**src/rtl/twoway_valid_ready_trace_tap.sv**
```systemverilog
// Zero-latency valid/ready pass-through that logs every completed handshake
// as {timestamp, payload} into a small circular FIFO with selectable full policy.
module twoway_valid_ready_trace_tap #(
  parameter int DATA_WIDTH   = 64,
  parameter int TS_WIDTH     = 32,
  parameter int LOG_DEPTH    = 8,
  parameter bit DROP_ON_FULL = 1'b0
) (
  input  logic                               clk,
  input  logic                               rst,
  input  logic                               log_en,
  input  logic                               in_valid,
  output logic                               in_ready,
  input  logic [DATA_WIDTH-1:0]              in_data,
  output logic                               out_valid,
  input  logic                               out_ready,
  output logic [DATA_WIDTH-1:0]              out_data,
  output logic                               log_valid,
  input  logic                               log_ready,
  output logic [TS_WIDTH+DATA_WIDTH-1:0]     log_data,
  output logic [$clog2(LOG_DEPTH):0]         log_count,
  output logic [15:0]                        drop_count
);

  localparam int AW = $clog2(LOG_DEPTH);
  localparam int CW = AW + 1;

  logic [TS_WIDTH-1:0]            ts;
  logic [TS_WIDTH+DATA_WIDTH-1:0] mem [LOG_DEPTH];
  logic [AW-1:0]                  wr_ptr;
  logic [AW-1:0]                  rd_ptr;
  logic [CW-1:0]                  count;
  logic                           full;
  logic                           block;
  logic                           fire;
  logic                           push;
  logic                           pop;
  logic                           drop;

  // Valid/ready contract on all three channels: a transfer happens in a cycle
  // exactly when valid && ready; valid never waits on ready. full is taken from
  // the registered count only, so log_ready never reaches in_ready/out_valid.
  assign full  = !rst && (count == CW'(LOG_DEPTH));
  assign block = log_en && full && !DROP_ON_FULL;

  assign out_valid = in_valid && !block;
  assign in_ready  = out_ready && !block;
  assign out_data  = in_data;
  assign fire      = in_valid && in_ready;

  assign push = fire && log_en && !full;
  assign drop = fire && log_en && full;
  assign pop  = log_valid && log_ready;

  assign log_valid = (count != '0);
  assign log_data  = mem[rd_ptr];
  assign log_count = count;

  always_ff @(posedge clk) begin
    if (rst) begin
      ts         <= '0;
      wr_ptr     <= '0;
      rd_ptr     <= '0;
      count      <= '0;
      drop_count <= '0;
    end else begin
      ts <= ts + TS_WIDTH'(1);
      if (push) wr_ptr <= wr_ptr + AW'(1);
      if (pop)  rd_ptr <= rd_ptr + AW'(1);
      case ({push, pop})
        2'b10:   count <= count + CW'(1);
        2'b01:   count <= count - CW'(1);
        default: count <= count;
      endcase
      if (drop && (drop_count != 16'hFFFF)) drop_count <= drop_count + 16'd1;
    end
  end

  // Storage carries no reset; occupancy and pointers define what is valid.
  always_ff @(posedge clk) begin
    if (!rst && push) mem[wr_ptr] <= {ts, in_data};
  end

endmodule

```
**config.mk**
```make
export PLATFORM = ihp-sg13g2
export DESIGN_NAME = twoway_valid_ready_trace_tap
export DESIGN_NICKNAME = d
export VERILOG_FILES = /design/src/rtl/twoway_valid_ready_trace_tap.sv
export SDC_FILE = /design/constraint.sdc
export NUM_CORES = 1
export LEC_CHECK = 0
export BUFFER_PORTS_ARGS = -buffer_cell sg13g2_buf_2
export CAP_MARGIN = 20
export CORE_MARGIN = 20
export CORE_UTILIZATION = 60
export DETAILED_ROUTE_END_ITERATION = 7
export GPL_TIMING_DRIVEN = 0
export PLACE_DENSITY = 0.84
export SYNTH_ARGS = -nofsm -noshare
export SYNTH_HDL_FRONTEND = slang
export SYNTH_SLANG_ARGS = --single-unit
```
**constraint.sdc**
```tcl
create_clock -name clk -period 1.59 [get_ports clk]
set_input_delay 0.318 -clock clk [delete_from_list [all_inputs] [get_ports clk]]
set_output_delay 0.318 -clock clk [all_outputs]
set_load 0.02 [all_outputs]
```
* After elaboration in Yosys (flattened, before gate mapping)
Memories as Yosys holds them, arrays and structs flattened. A register that Yosys moved wholly into a read port is not among the register bits. Cells that the tools add are included. W data, S select, Z words.
Cells by class: muxes and demuxes 5, reductions and logical operators 16, $add $sub $neg 6, equality and inequality tests 4
Operators with widths (number):
- $add A32 B1 Y32 const B | 1
- $add A16 B1 Y16 const B | 1
- $ne A16 B16 Y1 const B | 1
- $logic_and A1 B1 Y1 | 11
- $pmux W4 S2 | 1
- $add A3 B1 Y3 const B | 2
- $mux W3 | 2
- $add A4 B1 Y4 const B | 1
- $eq A4 B4 Y1 const B | 1
- $reduce_bool A4 Y1 | 1
- $sub A4 B1 Y4 const B | 1
- $logic_not A1 Y1 | 3
- $eq A2 B1 Y1 const B | 1
- $eq A2 B2 Y1 const B | 1
- $mux W1 | 2
- $reduce_bool A2 Y1 | 1
Storage, ports and cells: register bits after elaboration 58, input port bits 70, memories 1, memory bits (writable) 768, logic and storage cells 37
Memory list:
- mem | depth 8, width 96, rd ports 1, clocked after memory_dff 1, write ports 1, line 29 | logic [TS_WIDTH+DATA_WIDTH-1:0] mem [LOG_DEPTH];

* Logic depth before layout (Yosys ltp)
Gate-level depths: netlist of run 1.
word-level depth 11, depth in mapped cells 9, mapped depth without buffers 5

* Worst setup path before layout of run 1
OpenSTA, ideal clock, no wires.
path type flip-flop to output port, from register with a tool-made name, to output log_data[10], cell stages (with the launch flop) 5, data arrival time 1.087 ns, data required time 1.272 ns, slack 0.185 ns, buffers on the path 2, cells stage by stage dfrbpq_1 buf_1 buf_1 mux4_1 mux2_1
RTL lines:
- end: declaration | line 20 | output logic [TS_WIDTH+DATA_WIDTH-1:0] log_data,

==> metrics.txt, run 1 <==
drt pass-1 iters 7; Tap Count 0; largest net degree at the start of global routing 17; hold path depth 3; first-pass GRT wire length between 200,000 and 250,000 um; register area 39,840 sq um; worst setup margin -0.2557 ns; IO Pins between 200 and 300; critical path fanouts, max 8; final hold vios 0; multi-input logic area roughly 25,000 sq um; Tcrit/Tclk final 1.161; DP HPWL between 100,000 and 150,000 um; worst-skew pair later-pin latency 0.36 ns; final setup violation count 96; final WL 141,600 um; Num CTS Buffers 119; Cell variety after synth 38; initial antenna violation count 0; GRT Util Overall 0.1261; buffers added on ports 168; core area 112,600 sq um; Avg Inst Size Synth 28.52 sq um; Setup Skew 0.01066 ns; Routed Antenna Nets 0; worst reg-to-reg path cell count 10; remaining global-route overflow 0; clock slew seen by the registers of the worst setup and hold paths 0.03 ns; Worst Tran Pin Value about 0.35 ns; GP Congestion 0.5107; hold bufs inserted after CTS 0; die width 378.8 um; Yosys reg bits a little over 800; Finished Layout Cells 3,761; Critical R2R Capture mem[7][83]; Mapped Area 68,850 sq um; RR Startpoint log_count[3]; wire per inst 37.66 um; worst min path class primary input to flip-flop; Metal2 wire length 80,060 um; Cell Rows 88; clk sinks 813; status finished, violations left; Metal4 routed WL approximately 4600 um; Worst EP required ~1.3 ns; Critical Path Source Type flip-flop; Die Span Y 378.8 um; Slew HR 0.8605; H-tree levels 4; RSZ-0062 raised after global routing true; CTS tree built; pre-CTS worst setup slack -0.9746 ns; commonest non-fill, non-tap cell in the layout mux2_1; die area 143,500 sq um; vias in the first global route 24,930; DRC Markers 0; # Max-Cap Violations 0; layout cell share with drive strength beyond 1 0.1743; worst hold start rst; detailed-route via count roughly 23,000; Fin Hold WS 0.1946 ns; DR iter-0 viols 1,262; failing checks max-fanout violations, negative setup slack; Hold Path End log_count[1]; max-slew violations 0; CP Class flip-flop to primary output; fill cell count about 3,700; CTS root buf buf_16; Max Freq around 0.54 GHz; initial core utilization 0.6117; Pleak 2407 nW; R2R setup slack 0.03 ns; PD cells ~600 nW/um^2; Mapped Cells ~2,400; max-fanout violation count 1; Tmin final about 1.8 ns; crit end category primary output; clk buf depth 3; critical path arrival 1.53 ns; VDD IR max 15.74 mV; vias per cell 6.178; most frequent cells in the layout 820 x mux2_1, 813 x tiehi, 806 x dfrbpq_1; area growth from synthesis to layout 27.29%; Layout Nets 3,819; Metal3 Routed Length 56,960 um; Synth Warn # 1; dpl cells 3,577; share of the yosys chip area belonging to registers 0.5785
flip-flops by register name, indices dropped and copies added, names as in the netlist, named ones only:
register and flops:
ts 32, log_count 4, wr_ptr 3, mem 768, rd_ptr 3
worst max path at each step:
stage / startpoint / endpoint / slack (ns) / depth (start not counted)
6_report: flip-flop / log_data[29] / -0.26 / 7
5_1_grt: flip-flop / log_data[4] / -0.38 / 6
4_1_cts: flip-flop / log_data[1] / -0.30 / 6
3_5_place_dp: rst / mem[0][62] / -0.97 / 12
3_3_place_gp: flip-flop / log_data[73] / -0.46 / 6
2_1_floorplan: flip-flop / log_data[10] / 0.19 / 4
repair_timing:
action | CTS | global route
setup buffers | 43 | 19
resized for setup | 427 | 73
endpoints found under the setup margin | 670 | 576
pin swaps | 6 | 6
cell families after synthesis:
kind of cell,share of synthesized area
AOI/OAI and AO/OA,0.002213
muxes,0.3334
DFF,0.5785
other,0.0002108
xor gates and xnor gates,0.007590
buffers and inverters,0.05885
and+or+nand+nor,0.01926
worst max-delay path: stages, from the launching register on:
cell and delay, ns:
dfrbpq_2 0.28, buf_16 0.15, buf_8 0.09, buf_16 0.07, buf_16 0.08, mux4_1 0.23, mux2_2 0.16, buf_8 0.09
where the power goes:
| part | switching (mW) | internal [mW] |
|---|---|---|
| Combinational | 2.57 | 3.10 |
| Clock | 6.03 | 11.8 |
| Sequential | 0.296 | 28.7 |
| Total | 8.90 | 43.6 |
metal layers:
metal	up-vias	part of all wire	global-route usage
Metal1	11440	-	-
Metal2	11230	0.57	0.3315
Metal3	564	0.40	0.1849
Metal4	8	0.032	0.003201
Metal5	-	0.00020	0
layout make-up:
type / count / share of cell area
clock buffers: 130 / 0.06704
repair buffers: 395 / 0.06923
diodes: 3 / 0.0001863
plain buffers: 342 / 0.05426
tie cells: 829 / 0.06865
multi-input cells: 1244 / 0.2857
inverters: 5 / 0.0003312
flip-flops and latches: 813 / 0.4546
cell usage after synthesis:
cell      number  area [sq um]
buf_8         31         731.2
nand3b_1       1         12.70
buf_4         48         696.7
nand2b_2       1         14.52
and3_1         2         25.40
nor4_2         5         108.9
nand2_1       17         123.4
nand4_1       22         239.5
xor2_1        28         406.4
buf_1        224          1626
a22oi_1        1         10.85
tiehi          1         7.258
nor2b_1        3         27.22
nor3_2         2         32.66
a21oi_1        5         45.36
nor4_1         2         21.77
and2_1         8         72.58
nor3_1         3         27.22
tielo          1         7.258
a221oi_1       1         14.52
a21oi_2        1         14.52
nor2_2         5         54.43
nor2_1        39         283.0
nand2_2        1         10.89
nand2b_1       3         27.22
buf_16        15         680.4
a21o_1         1         12.70
o21ai_1        6         54.43
nand3_1       20         181.4
and4_1         2         29.03
xnor2_1        8         116.1
buf_2         32         290.3
dfrbpq_1     813         39830
mux2_1       862         15640
mux4_1       192          7316
inv_1          5         27.22
nor2b_2        2         25.40
or2_1          1         9.072
stage by stage:
stage	util	area [sq um]	total power, mW	setup TNS, ns
after floorplan	-	74850	32.20	0
after global placement	0.6785	76380	33.60	-33.49
after detailed placement	0.6893	77600	33.81	-397.84
after CTS	0.7736	87080	52.29	-22.69
after global routing	0.7784	87620	53.58	-30.51
final	0.7786	87640	52.49	-16.72
Power figures use the tool's default switching activity.
==> run 2, diff against run 1 <==
--- a/config.mk
+++ b/config.mk
@@ -5,11 +5,11 @@
 export SDC_FILE = /design/constraint.sdc
 export NUM_CORES = 1
 export LEC_CHECK = 0
-export BUFFER_PORTS_ARGS = -buffer_cell sg13g2_buf_2
 export CAP_MARGIN = 20
 export CORE_MARGIN = 20
-export CORE_UTILIZATION = 60
+export CORE_UTILIZATION = 62
 export DETAILED_ROUTE_END_ITERATION = 7
+export DONT_BUFFER_PORTS = 1
 export GPL_TIMING_DRIVEN = 0
 export PLACE_DENSITY = 0.84
 export SYNTH_ARGS = -nofsm -noshare
==> metrics.txt, run 2 (synthesized netlist as in run 1, its figures left out) <==
status finished, violations left; failing checks max-fanout violations, negative setup slack; detailed-route via count 23,960; clk buf depth 3; Slew HR 0.8656; Cell Rows 87; Die Span Y roughly 370 um; clock slew seen by the registers of the worst setup and hold paths 0.03 ns; Worst Tran Pin Value roughly 0.34 ns; Num CTS Buffers 119; Crit path max-delay family multiplexers; worst setup margin -0.1935 ns; Crit path largest cell delay 0.27 ns; critical path fanouts, max 8; Pleak 2216 nW; commonest non-fill, non-tap cell in the layout tiehi; max-slew violations 0; IO Pins 253; utilization after layout 0.8123; VDD IR max 10.93 mV; CP Buf/Inv Count 3; Worst path slowest cell dfrbpq_2; Critical Path, Cell by Cell buf_16, buf_16, buf_16, mux4_1, mux2_2; fill cell count 3,123; R2R setup slack -0.09 ns; Post-DP Area 76,070 sq um; register area 39,840 sq um; critical path arrival 1.47 ns; Antenna diodes 0; # Max-Cap Violations 0; RSZ-0062 raised after global routing true; RR Startpoint ts[25]; multi-input logic area 25,150 sq um; initial core utilization 0.6294; Tmin final around 1.8 ns; H-tree levels 4; Tcrit/Tclk final 1.122; max-fanout violation count 1; worst reg-to-reg path cell count 9; CP Class flip-flop to primary output; layout cell share with drive strength beyond 1 0.1634; final instance area 88,860 sq um; Critical Path Source Type flip-flop; Tap Count 0; drt pass-1 iters 5; Worst EP required between 1 and 1.5 ns; largest net degree at the start of global routing 17; final WL 155,900 um; GP Congestion 0.4986; DP HPWL roughly 100,000 um; most frequent cells in the layout 813 x tiehi, 806 x dfrbpq_1, 768 x mux2_1; Fin Hold WS around 0.22 ns; worst-skew pair later-pin latency 0.36 ns; area growth from synthesis to layout 29.06%; Final TNS setup -20.21 ns; crit end category primary output; DR iter-0 viols 1,531; first-pass GRT wire length between 200,000 and 250,000 um; Max Freq 0.5607 GHz; buffers added on ports 0; Metal4 routed WL ~5500 um; clk sinks 813; Critical Path Most Common Cell buf_16; CTS tree built; CTS root buf buf_16; max FFs per register 768; largest reg by FF count mem; total power 51.92 mW; PD cells 584.3 nW/um^2; Metal3 Routed Length 62,070 um; Critical R2R Capture ts[31]; final setup violation count 367; final hold vios 0; GRT Util Overall 0.1284; Finished Layout Cells 3,659; Routed Antenna Nets 0; hold path depth 3; Hold Path End log_count[1]; die width 373.2 um; worst hold start rst; vias per cell approximately 6.5; pre-CTS worst setup slack -1.087 ns; dpl cells 3,409; wire per inst 42.61 um; DRC Markers 0; remaining global-route overflow 0; Layout Nets 3,720; initial antenna violation count 0; vias in the first global route roughly 24,000; core area 109,400 sq um; Setup Skew 0.01408 ns; die area 139,300 sq um; hold bufs inserted after CTS 0; Metal2 wire length 88,270 um; worst min path class primary input to flip-flop
-- run 2: cell count changes in the layout (fill, tap and decap cells not counted), moves of 2 or more --
| cell | before | now |
|---|---|---|
| mux2_1 | 820 | 768 |
| mux2_2 | 42 | 94 |
| buf_4 | 76 | 58 |
| buf_2 | 178 | 49 |
| buf_16 | 188 | 263 |
| and2_1 | 8 | 6 |
| buf_1 | 280 | 293 |
| antennanp | 3 | 0 |
| buf_8 | 145 | 105 |
| and2_2 | 0 | 2 |
-- run 2: worst max path at each step --
stage                     startpoint            to  slack, ns  cells after the start
final                      flip-flop   log_data[4]      -0.19                      5
after global routing       flip-flop   log_data[4]      -0.36                      5
after floorplan            flip-flop  log_data[10]       0.19                      4
after detailed placement         rst    mem[0][55]      -1.09                     12
after global placement     flip-flop  log_data[72]      -0.34                      5
after CTS                  flip-flop  log_data[73]      -0.21                      5
-- run 2: repair_timing --
item,CTS,global route
pin swaps,10,13
hold endpoints to repair,0,0
endpoints found under the setup margin,769,721
resized for setup,509,222
setup buffers,39,92
-- run 2: where the power goes --
group	internal [mW]	switching [mW]
combinational	2.38	2.43
sequential	28.7	0.314
clock	11.8	6.30
total	42.9	9.04
-- run 2: worst register-to-register path: cells and delay by family (launching register included) --
kind	cells	stage delay [ns]
flip-flops	1	0.18
XOR/XNOR	1	0.16
AND/OR/NAND/NOR	4	0.62
buffers and inverters	4	0.58
-- run 2: area by class of cell --
type / count / area share
flip-flops and latches: 813 / 0.4484
multi-input cells: 1244 / 0.2831
repair buffers: 297 / 0.07514
tie cells: 829 / 0.06771
clock buffers: 130 / 0.06612
plain buffers: 341 / 0.05928
inverters: 5 / 0.0003063
-- run 2: layer usage --
layer | vias up | track usage | share of wire
Metal1 | 11240 | - | -
Metal2 | 11960 | 0.3330 | 0.57
Metal4 | 6 | 0.002213 | 0.035
Metal5 | - | 0 | 0.00045
Metal3 | 756 | 0.1923 | 0.40
==> run 3, diff against run 2 <==
--- a/config.mk
+++ b/config.mk
@@ -12,6 +12,7 @@
 export DONT_BUFFER_PORTS = 1
 export GPL_TIMING_DRIVEN = 0
 export PLACE_DENSITY = 0.84
+export SKIP_LAST_GASP = 1
 export SYNTH_ARGS = -nofsm -noshare
 export SYNTH_HDL_FRONTEND = slang
 export SYNTH_SLANG_ARGS = --single-unit
==> metrics.txt, run 3 (synthesized netlist as in run 1, its figures left out) <==
status finished, violations left; failing checks max-fanout violations, negative setup slack; hold path depth 3; die area 139,300 sq um; Setup Skew 0.009871 ns; Critical Path Source Type flip-flop; clk buf depth 3; Cell Rows 87; Antenna diodes 0; Num CTS Buffers around 120; clk sinks 813; R2R setup slack -0.09 ns; drt pass-1 iters 5; worst hold start rst; PD cells roughly 600 nW/um^2; VDD IR max 7.766 mV; Routed Antenna Nets 0; worst setup margin -0.2053 ns; worst min path class primary input to flip-flop; DP HPWL 99,690 um; Worst Tran Pin Value 0.3342 ns; DR iter-0 viols between 1,500 and 2,000; wire per inst 43.68 um; Hold Path End log_count[1]; vias in the first global route 24,380; initial antenna violation count 0; detailed-route via count between 20,000 and 25,000; critical path fanouts, max 8; max FFs per register 768; Post-DP Area 76,070 sq um; final WL 159,800 um; Slew HR 0.8667; Max Freq about 0.56 GHz; Worst EP required 1.27 ns; Tcrit/Tclk final 1.129; crit end category primary output; layout cell share with drive strength beyond 1 0.1632; DRC Markers 0; first-pass GRT wire length a little over 200,000 um; Pleak 2212 nW; Layout Nets 3,719; remaining global-route overflow 0; most frequent cells in the layout 813 x tiehi, 806 x dfrbpq_1, 769 x mux2_1; final setup violation count 608; buffers added on ports 0; vias per cell between 6 and 7; worst reg-to-reg path cell count 12; Critical R2R Capture mem[5][66]; die width 373.2 um; commonest non-fill, non-tap cell in the layout tiehi; initial core utilization 0.6294; final instance area 89,040 sq um; final hold vios 0; RSZ-0062 raised after global routing true; max-slew violations 0; largest net degree at the start of global routing 17; Die Span Y 373.2 um; critical path arrival roughly 1.5 ns; pre-CTS worst setup slack -1.087 ns; core area about 110,000 sq um; IO Pins 253; CTS root buf buf_16; # Max-Cap Violations 0; CTS tree built; area growth from synthesis to layout 29.32%; GRT Util Overall 0.1280; GP Congestion 0.4986; Tap Count 0; max-fanout violation count 1; RR Startpoint log_count[0]; worst-skew pair later-pin latency 0.36 ns; H-tree levels 4; largest reg by FF count mem; Tmin final 1.795 ns; CP Class flip-flop to primary output; clock slew seen by the registers of the worst setup and hold paths 0.03 ns
run 3: metal layers:
metal | wire length, um | up-vias | track usage
Metal1 | - | 11230 | -
Metal4 | 7792 | 10 | 0.001728
Metal2 | 88600 | 12040 | 0.3309
Metal3 | 63310 | 931 | 0.1930
Metal5 | 73 | - | 0
run 3: layout make-up:
cell class	count	area, sq um
inverter	5	29.03
fill	3104	20360
clock buffer	130	5875
multi-input combinational	1244	25140
buffer	341	5447
sequential	813	39840
timing repair buffer	296	6688
tie	829	6017
run 3: worst max path at each step:
stage | startpoint | to | slack [ns] | cells past startpoint
6_report | flip-flop | log_data[20] | -0.21 | 5
3_5_place_dp | rst | mem[0][55] | -1.09 | 12
2_1_floorplan | flip-flop | log_data[10] | 0.19 | 4
4_1_cts | flip-flop | log_data[73] | -0.21 | 5
5_1_grt | flip-flop | log_data[20] | -0.32 | 5
3_3_place_gp | flip-flop | log_data[72] | -0.34 | 5
run 3: what timing repair did:
item,CTS,global route
setup buffers,39,90
endpoints found under the setup margin,769,720
hold buffers,0,0
pin swaps,10,10
resized for setup,498,239
run 3: per-stage QoR:
stage / instances / setup TNS [ns] / utilization / hold WS, ns / total power, mW
after floorplan: 3241 / 0 / - / 0.2622 / 32.20
after global placement: 3241 / -27.69 / 0.6843 / 0.2782 / 33.10
after detailed placement: 3409 / -472.35 / 0.6954 / 0.2864 / 33.31
after CTS: 3574 / -17.15 / 0.7790 / 0.1644 / 51.39
after global routing: 3658 / -50.34 / 0.8139 / 0.1635 / 52.95
final: 3658 / -40.59 / 0.8139 / 0.2216 / 52.05
run 3: worst max-delay path, cell delays in order (launching register included):
cell,delay (ns)
dfrbpq_2,0.27
buf_16,0.13
buf_2,0.11
buf_4,0.18
mux4_1,0.22
mux2_2,0.21
run 3: power by group:
group	total (mW)	internal, mW	switching [mW]
clock	18.1	11.8	6.34
sequential	29.0	28.7	0.324
combinational	4.90	2.41	2.48
